==> config.mk <==
export PLATFORM = asap7
export DESIGN_NAME = vend_ctrl_multi_flat
export DESIGN_NICKNAME = d
export VERILOG_FILES = /design/src/rtl/vend_ctrl_multi_if.sv /design/src/rtl/vend_ctrl_multi.sv /design/src/flat_wrapper.sv
export SDC_FILE = /design/constraint.sdc
export NUM_CORES = 1
export LEC_CHECK = 0
export BUFFER_PORTS_ARGS = -buffer_cell BUFx2_ASAP7_75t_R
export CORE_ASPECT_RATIO = 0.75
export CORE_UTILIZATION = 54
export CORNER = TC
export DETAILED_ROUTE_END_ITERATION = 10
export GPL_TIMING_DRIVEN = 0
export PLACE_DENSITY = 0.77
export REMOVE_ABC_BUFFERS = 1
export SETUP_SLACK_MARGIN = 20.0
export SKIP_CTS_REPAIR_TIMING = 1
export SLEW_MARGIN = 20
export SYNTH_ARGS = -nofsm -noshare
export SYNTH_HDL_FRONTEND = slang
export SYNTH_SLANG_ARGS = --single-unit
==> constraint.sdc <==
# times in ps, capacitances in fF
create_clock -name clk -period 699 [get_ports clk]
set_clock_uncertainty 15 [all_clocks]
set_input_delay 0 -clock clk [delete_from_list [all_inputs] [get_ports clk]]
set_output_delay 0 -clock clk [all_outputs]
set_load 0.5 [all_outputs]
==> src/rtl/vend_ctrl_multi_if.sv <==
// Request/response bundle between a vending front end and vend_ctrl_multi.
// The master drives coins, loads and requests; the slave returns balance and bursts.
interface vend_ctrl_multi_if #(
    parameter int PRICE_W = 6,
    parameter int BAL_W   = 9,
    parameter int STOCK_W = 4,
    parameter int SELL_W  = 6,
    parameter int IDX_W   = 4
);
    logic               in_item_valid;
    logic [PRICE_W-1:0] in_item_price;
    logic [STOCK_W-1:0] in_item_stock;
    logic               in_coin_valid;
    logic [5:0]         in_coin;
    logic               in_rtn_coin;
    logic [IDX_W-1:0]   in_buy_item;
    logic [BAL_W-1:0]   out_monitor;
    logic               out_busy;
    logic               out_valid;
    logic [3:0]         out_consumer;
    logic [SELL_W-1:0]  out_sell_num;
    logic [1:0]         out_err;

    modport master (
        output in_item_valid, in_item_price, in_item_stock, in_coin_valid,
               in_coin, in_rtn_coin, in_buy_item,
        input  out_monitor, out_busy, out_valid, out_consumer, out_sell_num, out_err
    );

    modport slave (
        input  in_item_valid, in_item_price, in_item_stock, in_coin_valid,
               in_coin, in_rtn_coin, in_buy_item,
        output out_monitor, out_busy, out_valid, out_consumer, out_sell_num, out_err
    );
endinterface

==> src/rtl/vend_ctrl_multi.sv <==
// Vending controller: item slots with stock, coin balance, buy/return requests
// answered by a status / greedy-change / sold-count burst.
module vend_ctrl_multi #(
    parameter int N_ITEMS = 6,
    parameter int PRICE_W = 6,
    parameter int BAL_W   = 9,
    parameter int STOCK_W = 4,
    parameter int SELL_W  = 6,
    parameter int IDX_W   = 4
) (
    input logic           clk,
    input logic           rst_n,
    vend_ctrl_multi_if.slave bus
);
    localparam int               B         = (N_ITEMS > 6) ? N_ITEMS : 6;
    localparam logic [BAL_W-1:0] BAL_MAX   = {BAL_W{1'b1}};
    localparam logic [IDX_W-1:0] N_IDX     = IDX_W'(N_ITEMS);
    localparam logic [4:0]       LAST_BEAT = 5'(B);
    localparam logic [1:0]       ERR_COIN  = 2'd1;
    localparam logic [1:0]       ERR_FUNDS = 2'd2;
    localparam logic [1:0]       ERR_STOCK = 2'd3;

    typedef enum logic [1:0] {S_IDLE, S_CALC, S_BURST} state_t;
    state_t state, state_nxt;

    logic [PRICE_W-1:0] price [N_ITEMS];
    logic [STOCK_W-1:0] stock [N_ITEMS];
    logic [SELL_W-1:0]  sold  [N_ITEMS];
    logic [IDX_W-1:0]   load_cnt;
    logic [BAL_W-1:0]   balance;
    logic [BAL_W-1:0]   change_p0;
    logic               status_p0;
    logic [3:0]         cnt_p1 [5];
    logic [4:0]         beat;

    logic               req_load, req_coin, req_rtn, req_buy;
    logic [PRICE_W-1:0] sel_price;
    logic [STOCK_W-1:0] sel_stock;
    logic               idx_ok, funds_ok, buy_ok, coin_ok;
    logic [BAL_W:0]     coin_sum;
    logic [19:0]        split;
    logic [4:0]         k;
    logic [3:0]         beat_cons;
    logic [SELL_W-1:0]  beat_sell;

    function automatic logic [SELL_W-1:0] sat_inc(input logic [SELL_W-1:0] v);
        return (v == {SELL_W{1'b1}}) ? v : v + 1'b1;
    endfunction

    // Counts packed as {n50, n20, n10, n5, n1}; each field holds the worst case for BAL_W=9.
    function automatic logic [19:0] greedy_split(input logic [BAL_W-1:0] amt);
        logic [BAL_W-1:0] r, n50, n20, n10, n5;
        r   = amt;
        n50 = r / BAL_W'(50);
        r   = r % BAL_W'(50);
        n20 = r / BAL_W'(20);
        r   = r % BAL_W'(20);
        n10 = r / BAL_W'(10);
        r   = r % BAL_W'(10);
        n5  = r / BAL_W'(5);
        r   = r % BAL_W'(5);
        return {4'(n50), 4'(n20), 4'(n10), 4'(n5), 4'(r)};
    endfunction

    assign req_load = (state == S_IDLE) && bus.in_item_valid;
    assign req_coin = (state == S_IDLE) && !bus.in_item_valid && bus.in_coin_valid;
    assign req_rtn  = (state == S_IDLE) && !bus.in_item_valid && !bus.in_coin_valid
                      && bus.in_rtn_coin;
    assign req_buy  = (state == S_IDLE) && !bus.in_item_valid && !bus.in_coin_valid
                      && !bus.in_rtn_coin && (bus.in_buy_item != '0);

    assign coin_sum = {1'b0, balance} + (BAL_W+1)'(bus.in_coin);
    assign coin_ok  = (coin_sum <= {1'b0, BAL_MAX});
    assign split    = greedy_split(change_p0);

    always_comb begin
        sel_price = '0;
        sel_stock = '0;
        for (int i = 0; i < N_ITEMS; i++) begin
            if (bus.in_buy_item == IDX_W'(i + 1)) begin
                sel_price = price[i];
                sel_stock = stock[i];
            end
        end
        idx_ok   = (bus.in_buy_item <= N_IDX) && (sel_stock != '0);
        funds_ok = (balance >= BAL_W'(sel_price));
        buy_ok   = idx_ok && funds_ok;
    end

    // Beat 0 is produced while in CALC, later beats from the running beat counter.
    always_comb begin
        k         = (state == S_CALC) ? 5'd0 : beat;
        beat_cons = '0;
        beat_sell = '0;
        case (k)
            5'd0:    beat_cons = {3'b000, status_p0};
            5'd1:    beat_cons = cnt_p1[0];
            5'd2:    beat_cons = cnt_p1[1];
            5'd3:    beat_cons = cnt_p1[2];
            5'd4:    beat_cons = cnt_p1[3];
            5'd5:    beat_cons = cnt_p1[4];
            default: beat_cons = '0;
        endcase
        for (int i = 0; i < N_ITEMS; i++) begin
            if (k == 5'(i)) beat_sell = sold[i];
        end
    end

    always_comb begin
        state_nxt = state;
        case (state)
            S_IDLE:  if (req_rtn || req_buy) state_nxt = S_CALC;
            S_CALC:  state_nxt = S_BURST;
            S_BURST: if (beat == LAST_BEAT) state_nxt = S_IDLE;
            default: state_nxt = S_IDLE;
        endcase
    end

    always_ff @(posedge clk or negedge rst_n) begin
        if (!rst_n) state <= S_IDLE;
        else        state <= state_nxt;
    end

    always_ff @(posedge clk or negedge rst_n) begin
        if (!rst_n) begin
            for (int i = 0; i < N_ITEMS; i++) begin
                price[i] <= '0;
                stock[i] <= '0;
                sold[i]  <= '0;
            end
            for (int i = 0; i < 5; i++) cnt_p1[i] <= '0;
            load_cnt         <= '0;
            balance          <= '0;
            change_p0        <= '0;
            status_p0        <= 1'b0;
            beat             <= '0;
            bus.out_busy     <= 1'b0;
            bus.out_valid    <= 1'b0;
            bus.out_consumer <= '0;
            bus.out_sell_num <= '0;
            bus.out_err      <= '0;
        end else begin
            bus.out_err <= '0;
            case (state)
                // Request stage: loads, coins and request capture into change_p0/status_p0
                S_IDLE: begin
                    if (req_load) begin
                        if (load_cnt < N_IDX) begin
                            for (int i = 0; i < N_ITEMS; i++) begin
                                if (load_cnt == IDX_W'(i)) begin
                                    price[i] <= bus.in_item_price;
                                    stock[i] <= bus.in_item_stock;
                                end
                                sold[i] <= '0;
                            end
                            load_cnt <= load_cnt + 1'b1;
                        end
                    end else if (req_coin) begin
                        load_cnt <= '0;
                        if (coin_ok) balance <= coin_sum[BAL_W-1:0];
                        else         bus.out_err <= ERR_COIN;
                    end else if (req_rtn) begin
                        change_p0    <= balance;
                        status_p0    <= 1'b1;
                        balance      <= '0;
                        bus.out_busy <= 1'b1;
                    end else if (req_buy) begin
                        balance      <= '0;
                        bus.out_busy <= 1'b1;
                        if (buy_ok) begin
                            change_p0 <= balance - BAL_W'(sel_price);
                            status_p0 <= 1'b1;
                            for (int i = 0; i < N_ITEMS; i++) begin
                                if (bus.in_buy_item == IDX_W'(i + 1)) begin
                                    stock[i] <= stock[i] - 1'b1;
                                    sold[i]  <= sat_inc(sold[i]);
                                end
                            end
                        end else begin
                            change_p0   <= balance;
                            status_p0   <= 1'b0;
                            bus.out_err <= idx_ok ? ERR_FUNDS : ERR_STOCK;
                        end
                    end
                end
                // Split stage: coin counts into cnt_p1, first beat launched
                S_CALC: begin
                    cnt_p1[0]        <= split[19:16];
                    cnt_p1[1]        <= split[15:12];
                    cnt_p1[2]        <= split[11:8];
                    cnt_p1[3]        <= split[7:4];
                    cnt_p1[4]        <= split[3:0];
                    bus.out_valid    <= 1'b1;
                    bus.out_consumer <= beat_cons;
                    bus.out_sell_num <= beat_sell;
                    beat             <= 5'd1;
                end
                // Burst stage: one beat per cycle, then release busy
                S_BURST: begin
                    if (beat == LAST_BEAT) begin
                        bus.out_valid    <= 1'b0;
                        bus.out_consumer <= '0;
                        bus.out_sell_num <= '0;
                        bus.out_busy     <= 1'b0;
                        beat             <= '0;
                    end else begin
                        bus.out_consumer <= beat_cons;
                        bus.out_sell_num <= beat_sell;
                        beat             <= beat + 5'd1;
                    end
                end
                default: ;
            endcase
        end
    end

    assign bus.out_monitor = balance;
endmodule
==> src/flat_wrapper.sv <==
// flat-port wrapper written by rule: the top's interface ports become plain ports
module vend_ctrl_multi_flat 
#(
    parameter int N_ITEMS = 6,
    parameter int PRICE_W = 6,
    parameter int BAL_W   = 9,
    parameter int STOCK_W = 4,
    parameter int SELL_W  = 6,
    parameter int IDX_W   = 4
)
  (clk, rst_n, bus_in_item_valid, bus_in_item_price, bus_in_item_stock, bus_in_coin_valid, bus_in_coin, bus_in_rtn_coin, bus_in_buy_item, bus_out_monitor, bus_out_busy, bus_out_valid, bus_out_consumer, bus_out_sell_num, bus_out_err);
  vend_ctrl_multi_if #(.PRICE_W(PRICE_W), .BAL_W(BAL_W), .STOCK_W(STOCK_W), .SELL_W(SELL_W), .IDX_W(IDX_W)) bus_i ();
  input logic clk;
  input logic rst_n;
  input wire logic [$bits(bus_i.in_item_valid)-1:0] bus_in_item_valid;
  input wire logic [$bits(bus_i.in_item_price)-1:0] bus_in_item_price;
  input wire logic [$bits(bus_i.in_item_stock)-1:0] bus_in_item_stock;
  input wire logic [$bits(bus_i.in_coin_valid)-1:0] bus_in_coin_valid;
  input wire logic [$bits(bus_i.in_coin)-1:0] bus_in_coin;
  input wire logic [$bits(bus_i.in_rtn_coin)-1:0] bus_in_rtn_coin;
  input wire logic [$bits(bus_i.in_buy_item)-1:0] bus_in_buy_item;
  output wire logic [$bits(bus_i.out_monitor)-1:0] bus_out_monitor;
  output wire logic [$bits(bus_i.out_busy)-1:0] bus_out_busy;
  output wire logic [$bits(bus_i.out_valid)-1:0] bus_out_valid;
  output wire logic [$bits(bus_i.out_consumer)-1:0] bus_out_consumer;
  output wire logic [$bits(bus_i.out_sell_num)-1:0] bus_out_sell_num;
  output wire logic [$bits(bus_i.out_err)-1:0] bus_out_err;
  assign bus_i.in_item_valid = bus_in_item_valid;
  assign bus_i.in_item_price = bus_in_item_price;
  assign bus_i.in_item_stock = bus_in_item_stock;
  assign bus_i.in_coin_valid = bus_in_coin_valid;
  assign bus_i.in_coin = bus_in_coin;
  assign bus_i.in_rtn_coin = bus_in_rtn_coin;
  assign bus_i.in_buy_item = bus_in_buy_item;
  assign bus_out_monitor = bus_i.out_monitor;
  assign bus_out_busy = bus_i.out_busy;
  assign bus_out_valid = bus_i.out_valid;
  assign bus_out_consumer = bus_i.out_consumer;
  assign bus_out_sell_num = bus_i.out_sell_num;
  assign bus_out_err = bus_i.out_err;
  vend_ctrl_multi #(.N_ITEMS(N_ITEMS), .PRICE_W(PRICE_W), .BAL_W(BAL_W), .STOCK_W(STOCK_W), .SELL_W(SELL_W), .IDX_W(IDX_W)) u_core (.clk(clk), .rst_n(rst_n), .bus(bus_i));
endmodule
==> flow_summary_export.csv, run 1 <==
group,metric,value,unit
pwr,share_seq_of_total_power,29.2,%
critical_path,reg2reg_slack,49,ps
pwr,power,1.81,mW
logic_synthesis,synth_warnings,1,
logic_synthesis,synth-main-ff-cell,"DFFASRHQNx1",
sta,worstMarginPinSlew,200,ps
logic_synthesis,synth_top_area_share,39.7,%
floorplan,die_x,20.9,um
critical_path,cp_data_arrival_time,711,ps
sta,slew_viol_final,0,
critical_path,ff2ff_path_depth,13,
sta,fin_crit,650,ps
logic_synthesis,synth_adder_area_share,1.49,%
grt,grt_pass1_wl,4.66,mm
clock_tree,root_buffer,"BUFx4",
layout,syn2layout_area_growth,16.9,%
critical_path,critical_path.top_delay_family,"compound AO/OA/AOI/OAI gates",
hold_path,whs_path_depth,7,
floorplan,initial_core_util,54.6,%
floorplan,design.die.area,337,um2
layout,drive_gt1_share,28.9,%
sta,relSlewSlack,37.5,%
logic_synthesis,synthArstFlopShare,100,%
logic_synthesis,synth.avg_cell_area,0.135,um2
critical_path,crit_type,"flop to flop",
logic_synthesis,synth_comb_area_leader,"compound AO/OA/AOI/OAI gates",
place,dp_hpwl,2.15,mm
detailed_routing,wl_per_cell,2.09,um
sta,max_freq,1540,MHz
pwr,switchingPower,0.770,mW
grt,globalRouteTotalUtil,10.6,%
critical_path,crit_start,"u_core.change_p0[4]",
clock_tree,clk_path_buf_depth,2,
job,drv_cap,0,
logic_synthesis,syn-cell-area,144,um2
critical_path,crit_chain,"AND3x2 -> OR4x1 -> AND3x1 -> AOI211x1 -> AO221x1 -> AND4x1 -> AO221x2 -> AOI21x1 -> MAJx2 -> AOI211x1 -> AO31x2 -> OR5x1 -> OA211x2",
critical_path,slowest_delay,99,ps
hold_path,min_from,"bus_in_coin_valid",
detailed_routing,drc,0,
detailed_routing,drt-pass1-iter-count,4,
detailed_routing,drt_iter0_drc,346,
critical_path,crit_buf_inv,0,
clock_tree,cts_tree,"built",
pwr,p_per_area,10700,nW/um2
detailed_routing,via_count,11233,
critical_path,cp.required,760,ps
layout,n_fill_cell,1285,
clock_tree,clk_pin_slew,16,ps
detailed_routing,wl_m2,1.19,mm
detailed_routing,m3WireLength,1.48,mm
grt,grt_max_degree,51,
grt,grt_pass1_vias,9204,
layout,diodes,0,
sta,rsz0062_at_grt,"false",
critical_path,end_kind,"flop",
logic_synthesis,synth_xor_xnor_area_share,1.79,%
layout,finish.instance_area,168,um2
critical_path,rr_startpoint,"u_core.change_p0[4]",
layout,layout_common_cells,"151 x BUFx2, 151 x DFFASRHQNx1, 151 x TIEHIx1",
logic_synthesis,synth_seq_cells,151,
clock_tree,cts.sinks,151,
place,place_inst,1319,
logic_synthesis,syn_inst,1063,
logic_synthesis,ys_seq_area_share,39.7,%
detailed_routing,wl,3.05,mm
detailed_routing,drt-vias-per-instance,7.70,
logic_synthesis,yosys.area_share.simple,21.5,%
floorplan,die_y,16.1,um
pwr,p_clk_share,13.3,%
grt,grt_overflow,0,
sta,setup_viol,0,
layout,nNetsFinal,1376,
critical_path,cpMostUsedCell,"AOI211x1",
clock_tree,cts-buffers-inserted,17,
detailed_routing,ant_nets,0,
outcome,status,"complete, no violations",
hold_path,hp-class,"input port to flop",
critical_path,reg2reg_to,"u_core.cnt_p1[1]",
place,postPlaceCellArea,155,um2
critical_path,cp-start-kind,"flop",
critical_path,worst-path-max-fanout,11,
floorplan,io_pins,48,
place,port_buffers,47,
pwr,swShare,42.6,%
place,routabilityCongestion,0.549,
clock_tree,clock_latency,86,ps
sta,finalHoldViolCount,0,
hold_path,whs_endpoint,"u_core.load_cnt[0]",
pwr,p_comb_share,57.5,%
layout,layoutNonFillerInstCount,1459,
critical_path,critPathSlowestCell,"DFFASRHQNx1",
logic_synthesis,synth_compound_area_share,28.9,%
floorplan,core-area,264,um2
pwr,peakVddDrop,5020,uV
pwr,p_int,1.04,mW
clock_tree,htreeDepth,4,
logic_synthesis,synthTopCellsByArea,"DFFASRHQNx1 40%, AO21x1 8.7%, AND3x1 4.0%",
floorplan,num_rows,52,
pwr,power.leakage,120,nW
sta,finalCritPeriodShare,92.9,%
detailed_routing,wl_m4,348,um
logic_synthesis,yosys.area.top_type,"DFFASRHQNx1",
logic_synthesis,synth.distinct_cells,48,
[cell families after synthesis]
logic type,after synthesis
AO/OA/AOI/OAI,371
XOR/XNOR,16
adder cells (fa/ha/maj),13
buffers and inverters,171
flip-flops,151
other,1
AND/OR/NAND/NOR,340
[registers in the layout, summed over array words and instances (netlist names)]
| signal | count |
|---|---|
| u_core.beat | 5 |
| u_core.bus.out_busy | 1 |
| u_core.bus.out_consumer | 4 |
| u_core.bus.out_err | 2 |
| u_core.bus.out_monitor | 9 |
| u_core.bus.out_sell_num | 6 |
| u_core.bus.out_valid | 1 |
| u_core.change_p0 | 9 |
| u_core.cnt_p1 | 11 |
| u_core.load_cnt | 4 |
| u_core.price | 36 |
| u_core.sold | 36 |
| u_core.state | 2 |
| u_core.status_p0 | 1 |
| u_core.stock | 24 |
[layout make-up]
type,count,area [um2],area share (%)
Clock buffer,24,4.74,2.81
Tie cell,151,6.60,3.92
Inverter,115,5.03,2.99
Timing Repair Buffer,169,14.1,8.39
Multi-Input combinational cell,740,77.3,45.9
Tap cell,104,3.03,1.80
Sequential cell,151,57.2,34.0
Clock inverter,5,0.394,0.234
[cell usage after synthesis, drive strengths merged (14+ instances only)]
cell type / count
AO21: 143
OA21: 46
AND3: 67
BUF: 56
AOI21: 31
OR4: 17
OR2: 16
OR3: 30
NAND2: 55
DFFASRHQN: 151
NOR2: 63
AND4: 24
INV: 115
OA211: 26
OAI21: 47
OAI22: 14
AND2: 54
[power by group through the flow]
stage / Sequential, mW / Combinational, mW / Clock (mW)
detailed placement: 0.537 / 0.989 / 0
global placement: 0.536 / 0.967 / 0
floorplan: 0.516 / 0.868 / 0
finish: 0.528 / 1.04 / 0.240
global route: 0.537 / 1.09 / 0.250
CTS: 0.533 / 0.991 / 0.241
[tightest hold or removal path: stages]
cell	delay, ps
BUFx2	13
BUFx2	16
BUFx2	17
BUFx2	20
AND2x2	25
OR3x1	18
OAI21x1	8
[worst max-delay path by stage]
| stage | depth (start not counted) | slack [ps] | endpoint |
|---|---|---|---|
| final | 13 | 49 | u_core.cnt_p1[1] |
| after global placement | 8 | -27 | u_core.sold[33] |
| after detailed placement | 13 | 30 | u_core.cnt_p1[1] |
| after global routing | 13 | 32 | u_core.cnt_p1[1] |
| after CTS | 13 | 24 | u_core.cnt_p1[1] |
| after floorplan | 13 | 77 | u_core.cnt_p1[1] |
[layer usage]
layer  track usage, %  share of wire, %
M2               28.6                39
M6                  0                 0
M7                  0                 0
M5               1.56              0.95
M3               19.4                49
M4               2.78                11
[stage by stage]
step | setup WS (ps) | hold slack (ps) | TNS (ps) | util [%]
floorplan | 77.1 | -36.2 | 0 | -
global placement | -26.7 | 18.5 | -126 | 57.8
detailed placement | 29.8 | -2.71 | 0 | 58.7
CTS | 24.2 | -94.3 | 0 | 60.7
global route | 32.2 | 1.39 | 0 | 63.8
finish | 49.4 | 3.03 | 0 | 63.8
No activity file was read; power rests on OpenSTA's default activity.
==> run 2: changes to the inputs <==
--- a/config.mk
+++ b/config.mk
@@ -6,5 +6,6 @@
 export NUM_CORES = 1
 export LEC_CHECK = 0
-export BUFFER_PORTS_ARGS = -buffer_cell BUFx2_ASAP7_75t_R
+export ABC_AREA = 1
+export BUFFER_PORTS_ARGS = -buffer_cell BUFx4_ASAP7_75t_R
 export CORE_ASPECT_RATIO = 0.75
 export CORE_UTILIZATION = 54
==> constraint.sdc (replaced) <==
# times in ps, capacitances in fF
create_clock -name clk -period 699 [get_ports clk]
set_clock_uncertainty 15 [all_clocks]
set_input_delay 139.8 -clock clk [delete_from_list [all_inputs] [get_ports clk]]
set_output_delay 139.8 -clock clk [all_outputs]
set_load 0.5 [all_outputs]
==> flow_summary_export.csv, run 2 <==
group,metric,value,unit
critical_path,cp.required,745,ps
critical_path,rr_startpoint,"u_core.change_p0[4]",
critical_path,worst-path-max-fanout,7,
grt,grt_pass1_wl,4.46,mm
logic_synthesis,synth.distinct_cells,48,
detailed_routing,drt-vias-per-instance,7.21,
layout,nNetsFinal,1344,
hold_path,whs_path_depth,1,
pwr,p_int,0.996,mW
pwr,swShare,42.8,%
sta,finalCritPeriodShare,101,%
floorplan,initial_core_util,54.6,%
pwr,p_comb_share,58.7,%
logic_synthesis,syn-cell-area,144,um2
critical_path,crit_type,"flop to flop",
critical_path,cp-start-kind,"flop",
logic_synthesis,syn_inst,1089,
critical_path,critPathSlowestCell,"DFFASRHQNx1",
floorplan,die_y,16.1,um
clock_tree,clk_pin_slew,17,ps
clock_tree,cts_tree,"built",
layout,final_common_cell,"INVx1",
logic_synthesis,synthTopCellsByArea,"DFFASRHQNx1 40%, AO21x1 8.6%, NOR2x1 7.5%",
critical_path,cp_data_arrival_time,752,ps
clock_tree,clk_path_buf_depth,2,
clock_tree,root_buffer,"BUFx4",
grt,grt_overflow,0,
layout,layoutNonFillerInstCount,1430,
hold_path,whs_endpoint,"u_core.sold[3]",
clock_tree,cts.sinks,151,
sta,fin_crit,706,ps
logic_synthesis,yosys.area.top_type,"DFFASRHQNx1",
detailed_routing,drt_iter0_drc,245,
logic_synthesis,synth_most_common_cell,"INVx1",
sta,fin_setup_tns,-7.05,ps
logic_synthesis,ys_seq_area_share,39.8,%
grt,grt_max_degree,52,
floorplan,io_pins,48,
grt,globalRouteTotalUtil,10.1,%
detailed_routing,drc,0,
logic_synthesis,synth_top_area_share,39.8,%
place,preCtsSetupSlack,-77.5,ps
logic_synthesis,synth_seq_cells,151,
detailed_routing,ant_nets,0,
sta,setup_slack,-7.05,ps
sta,slew_viol_final,0,
outcome,status,"complete, but fails checks",
layout,finish.instance_area,166,um2
critical_path,reg2reg_slack,-7,ps
sta,setup_viol,1,
critical_path,ff2ff_path_depth,27,
critical_path,slowest_delay,61,ps
layout,largestRegisters,"u_core.price x36, u_core.sold x36, u_core.stock x24",
place,dp_hpwl,2.06,mm
critical_path,reg2reg_to,"u_core.cnt_p1[0]",
layout,layout_common_cells,"169 x INVx1, 151 x DFFASRHQNx1, 151 x TIEHIx1",
detailed_routing,wl,2.78,mm
logic_synthesis,synth.avg_cell_area,0.132,um2
logic_synthesis,synth_common_cells,"172 x INVx1, 151 x DFFASRHQNx1, 142 x AO21x1",
clock_tree,htreeDepth,4,
detailed_routing,drt-pass1-iter-count,4,
detailed_routing,via_count,10314,
outcome,violations,"setup timing",
sta,worstMarginPinSlew,163,ps
layout,diodes,0,
critical_path,end_kind,"flop",
clock_tree,clock_latency,87,ps
pwr,p_clk_share,13.5,%
place,postPlaceCellArea,157,um2
hold_path,min_from,"u_core.sold[3]",
place,port_buffers,47,
floorplan,core-area,264,um2
pwr,share_seq_of_total_power,27.8,%
pwr,switchingPower,0.746,mW
sta,relSlewSlack,49.0,%
layout,syn2layout_area_growth,15.2,%
job,drv_cap,0,
floorplan,design.die.area,337,um2
detailed_routing,wl_per_cell,1.94,um
pwr,peakVddDrop,2960,uV
critical_path,cpMostUsedCell,"OAI21x1",
sta,max_freq,1420,MHz
sta,rsz0062_at_grt,"true",
hold_path,hp-class,"flop to flop",
logic_synthesis,synthArstFlopShare,100,%
pwr,p_per_area,10500,nW/um2
pwr,power.leakage,120,nW
layout,drive_gt1_share,21.5,%
sta,finalHoldViolCount,0,
logic_synthesis,synth_warnings,1,
clock_tree,cts-buffers-inserted,17,
floorplan,die_x,20.9,um
place,routabilityCongestion,0.565,
grt,grt_pass1_vias,9100,
logic_synthesis,synth-main-ff-cell,"DFFASRHQNx1",
place,place_inst,1362,
floorplan,num_rows,52,
## run 2: cell families (layout without fill, tap and decap cells)
logic type,count (synthesis),count (layout),synth area share [%]
other,1,151,0.0304
adder cells (fa/ha/maj),7,7,0.942
buffers and inverters,215,302,7.75
AO/OA/AOI/OAI,334,334,24.5
XOR/XNOR,39,39,4.41
AND/OR/NAND/NOR,342,342,22.6
flip-flops,151,151,39.8
## run 2: worst max-delay path: cells and delay by family, from the launching register on
kind / cells / cell delay [ps]
AO/OA/AOI/OAI: 9 / 193
buffers and inverters: 6 / 135
AND/OR/NAND/NOR: 8 / 151
XOR/XNOR: 4 / 118
flip-flops: 1 / 61
## run 2: final cells by class
cell class / count / area, um2
multi-input cells: 722 / 75.9
tie cells: 151 / 6.60
repair buffers: 89 / 9.83
flip-flops and latches: 151 / 57.2
clock buffers: 23 / 4.27
fillers: 1380 / 98.0
inverters: 181 / 8.18
clock inverters: 9 / 0.787
well taps: 104 / 3.03
## run 2: through the flow
stage                     util, %  hold WS [ps]  power [mW]
after floorplan                 -          39.8        1.30
after global placement       58.9          40.8        1.40
after detailed placement     59.5          41.4        1.43
after CTS                    61.4          41.0        1.66
after global routing         62.9          41.2        1.81
final                        62.9          40.4        1.74
## run 2: worst max-delay path by stage
stage,from,to,slack (ps)
3_3_place_gp,bus_in_item_valid,u_core.sold[30],-149
5_1_grt,u_core.change_p0[4],u_core.cnt_p1[0],-33
3_5_place_dp,bus_in_buy_item[2],u_core.sold[2],-78
4_1_cts,u_core.change_p0[4],u_core.cnt_p1[0],-36
6_report,u_core.change_p0[4],u_core.cnt_p1[0],-7
2_1_floorplan,bus_in_buy_item[2],u_core.sold[30],9
## run 2: per-layer routing
metal | wire length [um] | track usage [%] | part of all wire, % | vias to the layer above
M1 | - | - | - | 3904
M2 | 1100 | 25.6 | 39 | 5766
M3 | 1320 | 19.1 | 48 | 587
M4 | 299 | 2.80 | 11 | 55
M5 | 57 | 2.19 | 2.1 | 2
M6 | 1 | 0 | 0.036 | 0
M7 | 0 | 0 | 0 | -
## run 2: power groups by stage
stage                     combinational (mW)  clock [mW]  sequential (mW)
final                                   1.02       0.234            0.485
after global routing                    1.07       0.244            0.493
after CTS                              0.932       0.236            0.491
after detailed placement               0.930           0            0.495
after global placement                 0.911           0            0.494
after floorplan                        0.814           0            0.484
==> run 3: changes to the inputs <==
Settings changed: BUFFER_PORTS_ARGS -buffer_cell BUFx4_ASAP7_75t_R to -buffer_cell BUFx2_ASAP7_75t_R, CAP_MARGIN set to 20.
==> flow_summary_export.csv, run 3 (synthesis gave the netlist of run 2 again) <==
group,metric,value,unit
grt,m2_usage,25.4,%
sta,max_freq,1430,MHz
place,postPlaceCellArea,156,um2
critical_path,slowest_delay,59,ps
detailed_routing,wl_m2,1.09,mm
job,drv_cap,0,
place,routabilityCongestion,0.556,
sta,hold_slack,40.6,ps
detailed_routing,wl,2.77,mm
sta,fin_crit,700,ps
pwr,power,1.72,mW
grt,globalRouteTotalUtil,10.0,%
layout,syn2layout_area_growth,14.0,%
layout,diodes,0,
clock_tree,clock_latency,87,ps
critical_path,cpMostUsedCell,"OAI21x1",
sta,relSlewSlack,47.8,%
floorplan,io_pins,48,
clock_tree,cts_tree,"built",
clock_tree,root_buffer,"BUFx4",
layout,final_common_cell,"INVx1",
sta,slew_viol_final,0,
grt,grt_overflow,0,
floorplan,core-area,264,um2
detailed_routing,drc,0,
layout,nNetsFinal,1337,
grt,grt_max_degree,47,
critical_path,crit_type,"flop to flop",
clock_tree,cts-buffers-inserted,17,
detailed_routing,via_count,10297,
sta,setup_slack,-0.991,ps
pwr,power.leakage,116,nW
pwr,peakVddDrop,2990,uV
critical_path,end_kind,"flop",
clock_tree,clk_path_buf_depth,2,
grt,top_usage_layer,"M2",
sta,finalHoldViolCount,0,
critical_path,critical_path.top_delay_family,"simple AND/OR/NAND/NOR gates",
clock_tree,htreeDepth,4,
detailed_routing,wl_per_cell,1.95,um
floorplan,die_x,20.9,um
detailed_routing,wl_m4,307,um
critical_path,cp-start-kind,"flop",
layout,drive_gt1_share,20.9,%
clock_tree,cts.sinks,151,
pwr,p_per_area,10500,nW/um2
hold_path,hp-class,"flop to flop",
detailed_routing,drt-pass1-iter-count,4,
outcome,status,"complete, but fails checks",
critical_path,cp_data_arrival_time,746,ps
detailed_routing,drt_iter0_drc,247,
layout,layout_common_cells,"169 x INVx1, 151 x DFFASRHQNx1, 151 x TIEHIx1",
floorplan,initial_core_util,54.6,%
layout,final_core_util,62.2,%
detailed_routing,m3WireLength,1.31,mm
critical_path,cp.required,745,ps
sta,rsz0062_at_grt,"true",
grt,grtUsagem3,19.0,%
detailed_routing,ant_nets,0,
place,dp_hpwl,2.08,mm
outcome,violations,"setup timing",
grt,grt_pass1_vias,8996,
sta,worstMarginPinSlew,167,ps
sta,fin_setup_tns,-0.991,ps
critical_path,worst-path-max-fanout,9,
layout,finish.instance_area,164,um2
detailed_routing,drt-vias-per-instance,7.24,
floorplan,design.die.area,337,um2
floorplan,num_rows,52,
critical_path,critPathSlowestCell,"DFFASRHQNx1",
grt,use_m4,2.73,%
sta,finalCritPeriodShare,100,%
layout,largestRegisters,"u_core.price x36, u_core.sold x36, u_core.stock x24",
critical_path,crit_buf_inv,1,
sta,setup_viol,1,
clock_tree,clk_pin_slew,16,ps
place,port_buffers,47,
grt,grt_pass1_wl,4.42,mm
layout,n_fill_cell,1330,
floorplan,die_y,16.1,um
-- run 3: cell type report --
| cell class | count | area (um2) | area share [%] |
|---|---|---|---|
| clock buffer | 26 | 4.87 | 2.97 |
| clock inverter | 5 | 0.408 | 0.249 |
| inverter | 181 | 8.18 | 4.98 |
| multi-input combinational | 722 | 75.8 | 46.2 |
| sequential | 151 | 57.2 | 34.9 |
| tap | 104 | 3.03 | 1.85 |
| tie | 151 | 6.60 | 4.03 |
| timing repair buffer | 82 | 7.99 | 4.87 |
-- run 3: metal layers --
layer,up-vias,share of wire (%)
M1,3890,-
M3,635,47
M6,0,0
M7,-,0
M2,5696,39
M5,0,2.3
M4,76,11
-- run 3: worst register-to-register path: cells and delay by family, from the launching register on --
family,cells,stage delay [ps]
xor gates and xnor gates,2,65
and+or+nand+nor,12,283
buffers and inverters,1,24
AOI/OAI and AO/OA,10,229
DFF,1,59
-- run 3: worst paths after layout --
path / start / end / slack [ps] / cells past startpoint
worst min-delay path: u_core.sold[3] / u_core.sold[3] / 41 / 1
min in group asynchronous: rst_n / u_core.price[28] / 41 / 1
worst max-delay path: u_core.change_p0[4] / u_core.cnt_p1[0] / -1 / 25
worst max register to register: u_core.change_p0[4] / u_core.cnt_p1[0] / -1 / 25
worst min register to register: u_core.sold[3] / u_core.sold[3] / 41 / 1
max in group asynchronous: rst_n / u_core.sold[26] / 473 / 4
-- run 3: stage by stage --
stage,setup WS (ps),instances
floorplan,9.04,1205
global placement,-142,1356
detailed placement,-74.7,1363
CTS,-43.1,1394
global route,-26.7,1422
finish,-0.991,1422
-- run 3: power by group --
part | switching, mW | internal, mW | total (mW)
Sequential | 0.0965 | 0.389 | 0.485
Clock | 0.0986 | 0.143 | 0.242
Combinational | 0.536 | 0.457 | 0.993
Total | 0.731 | 0.989 | 1.72
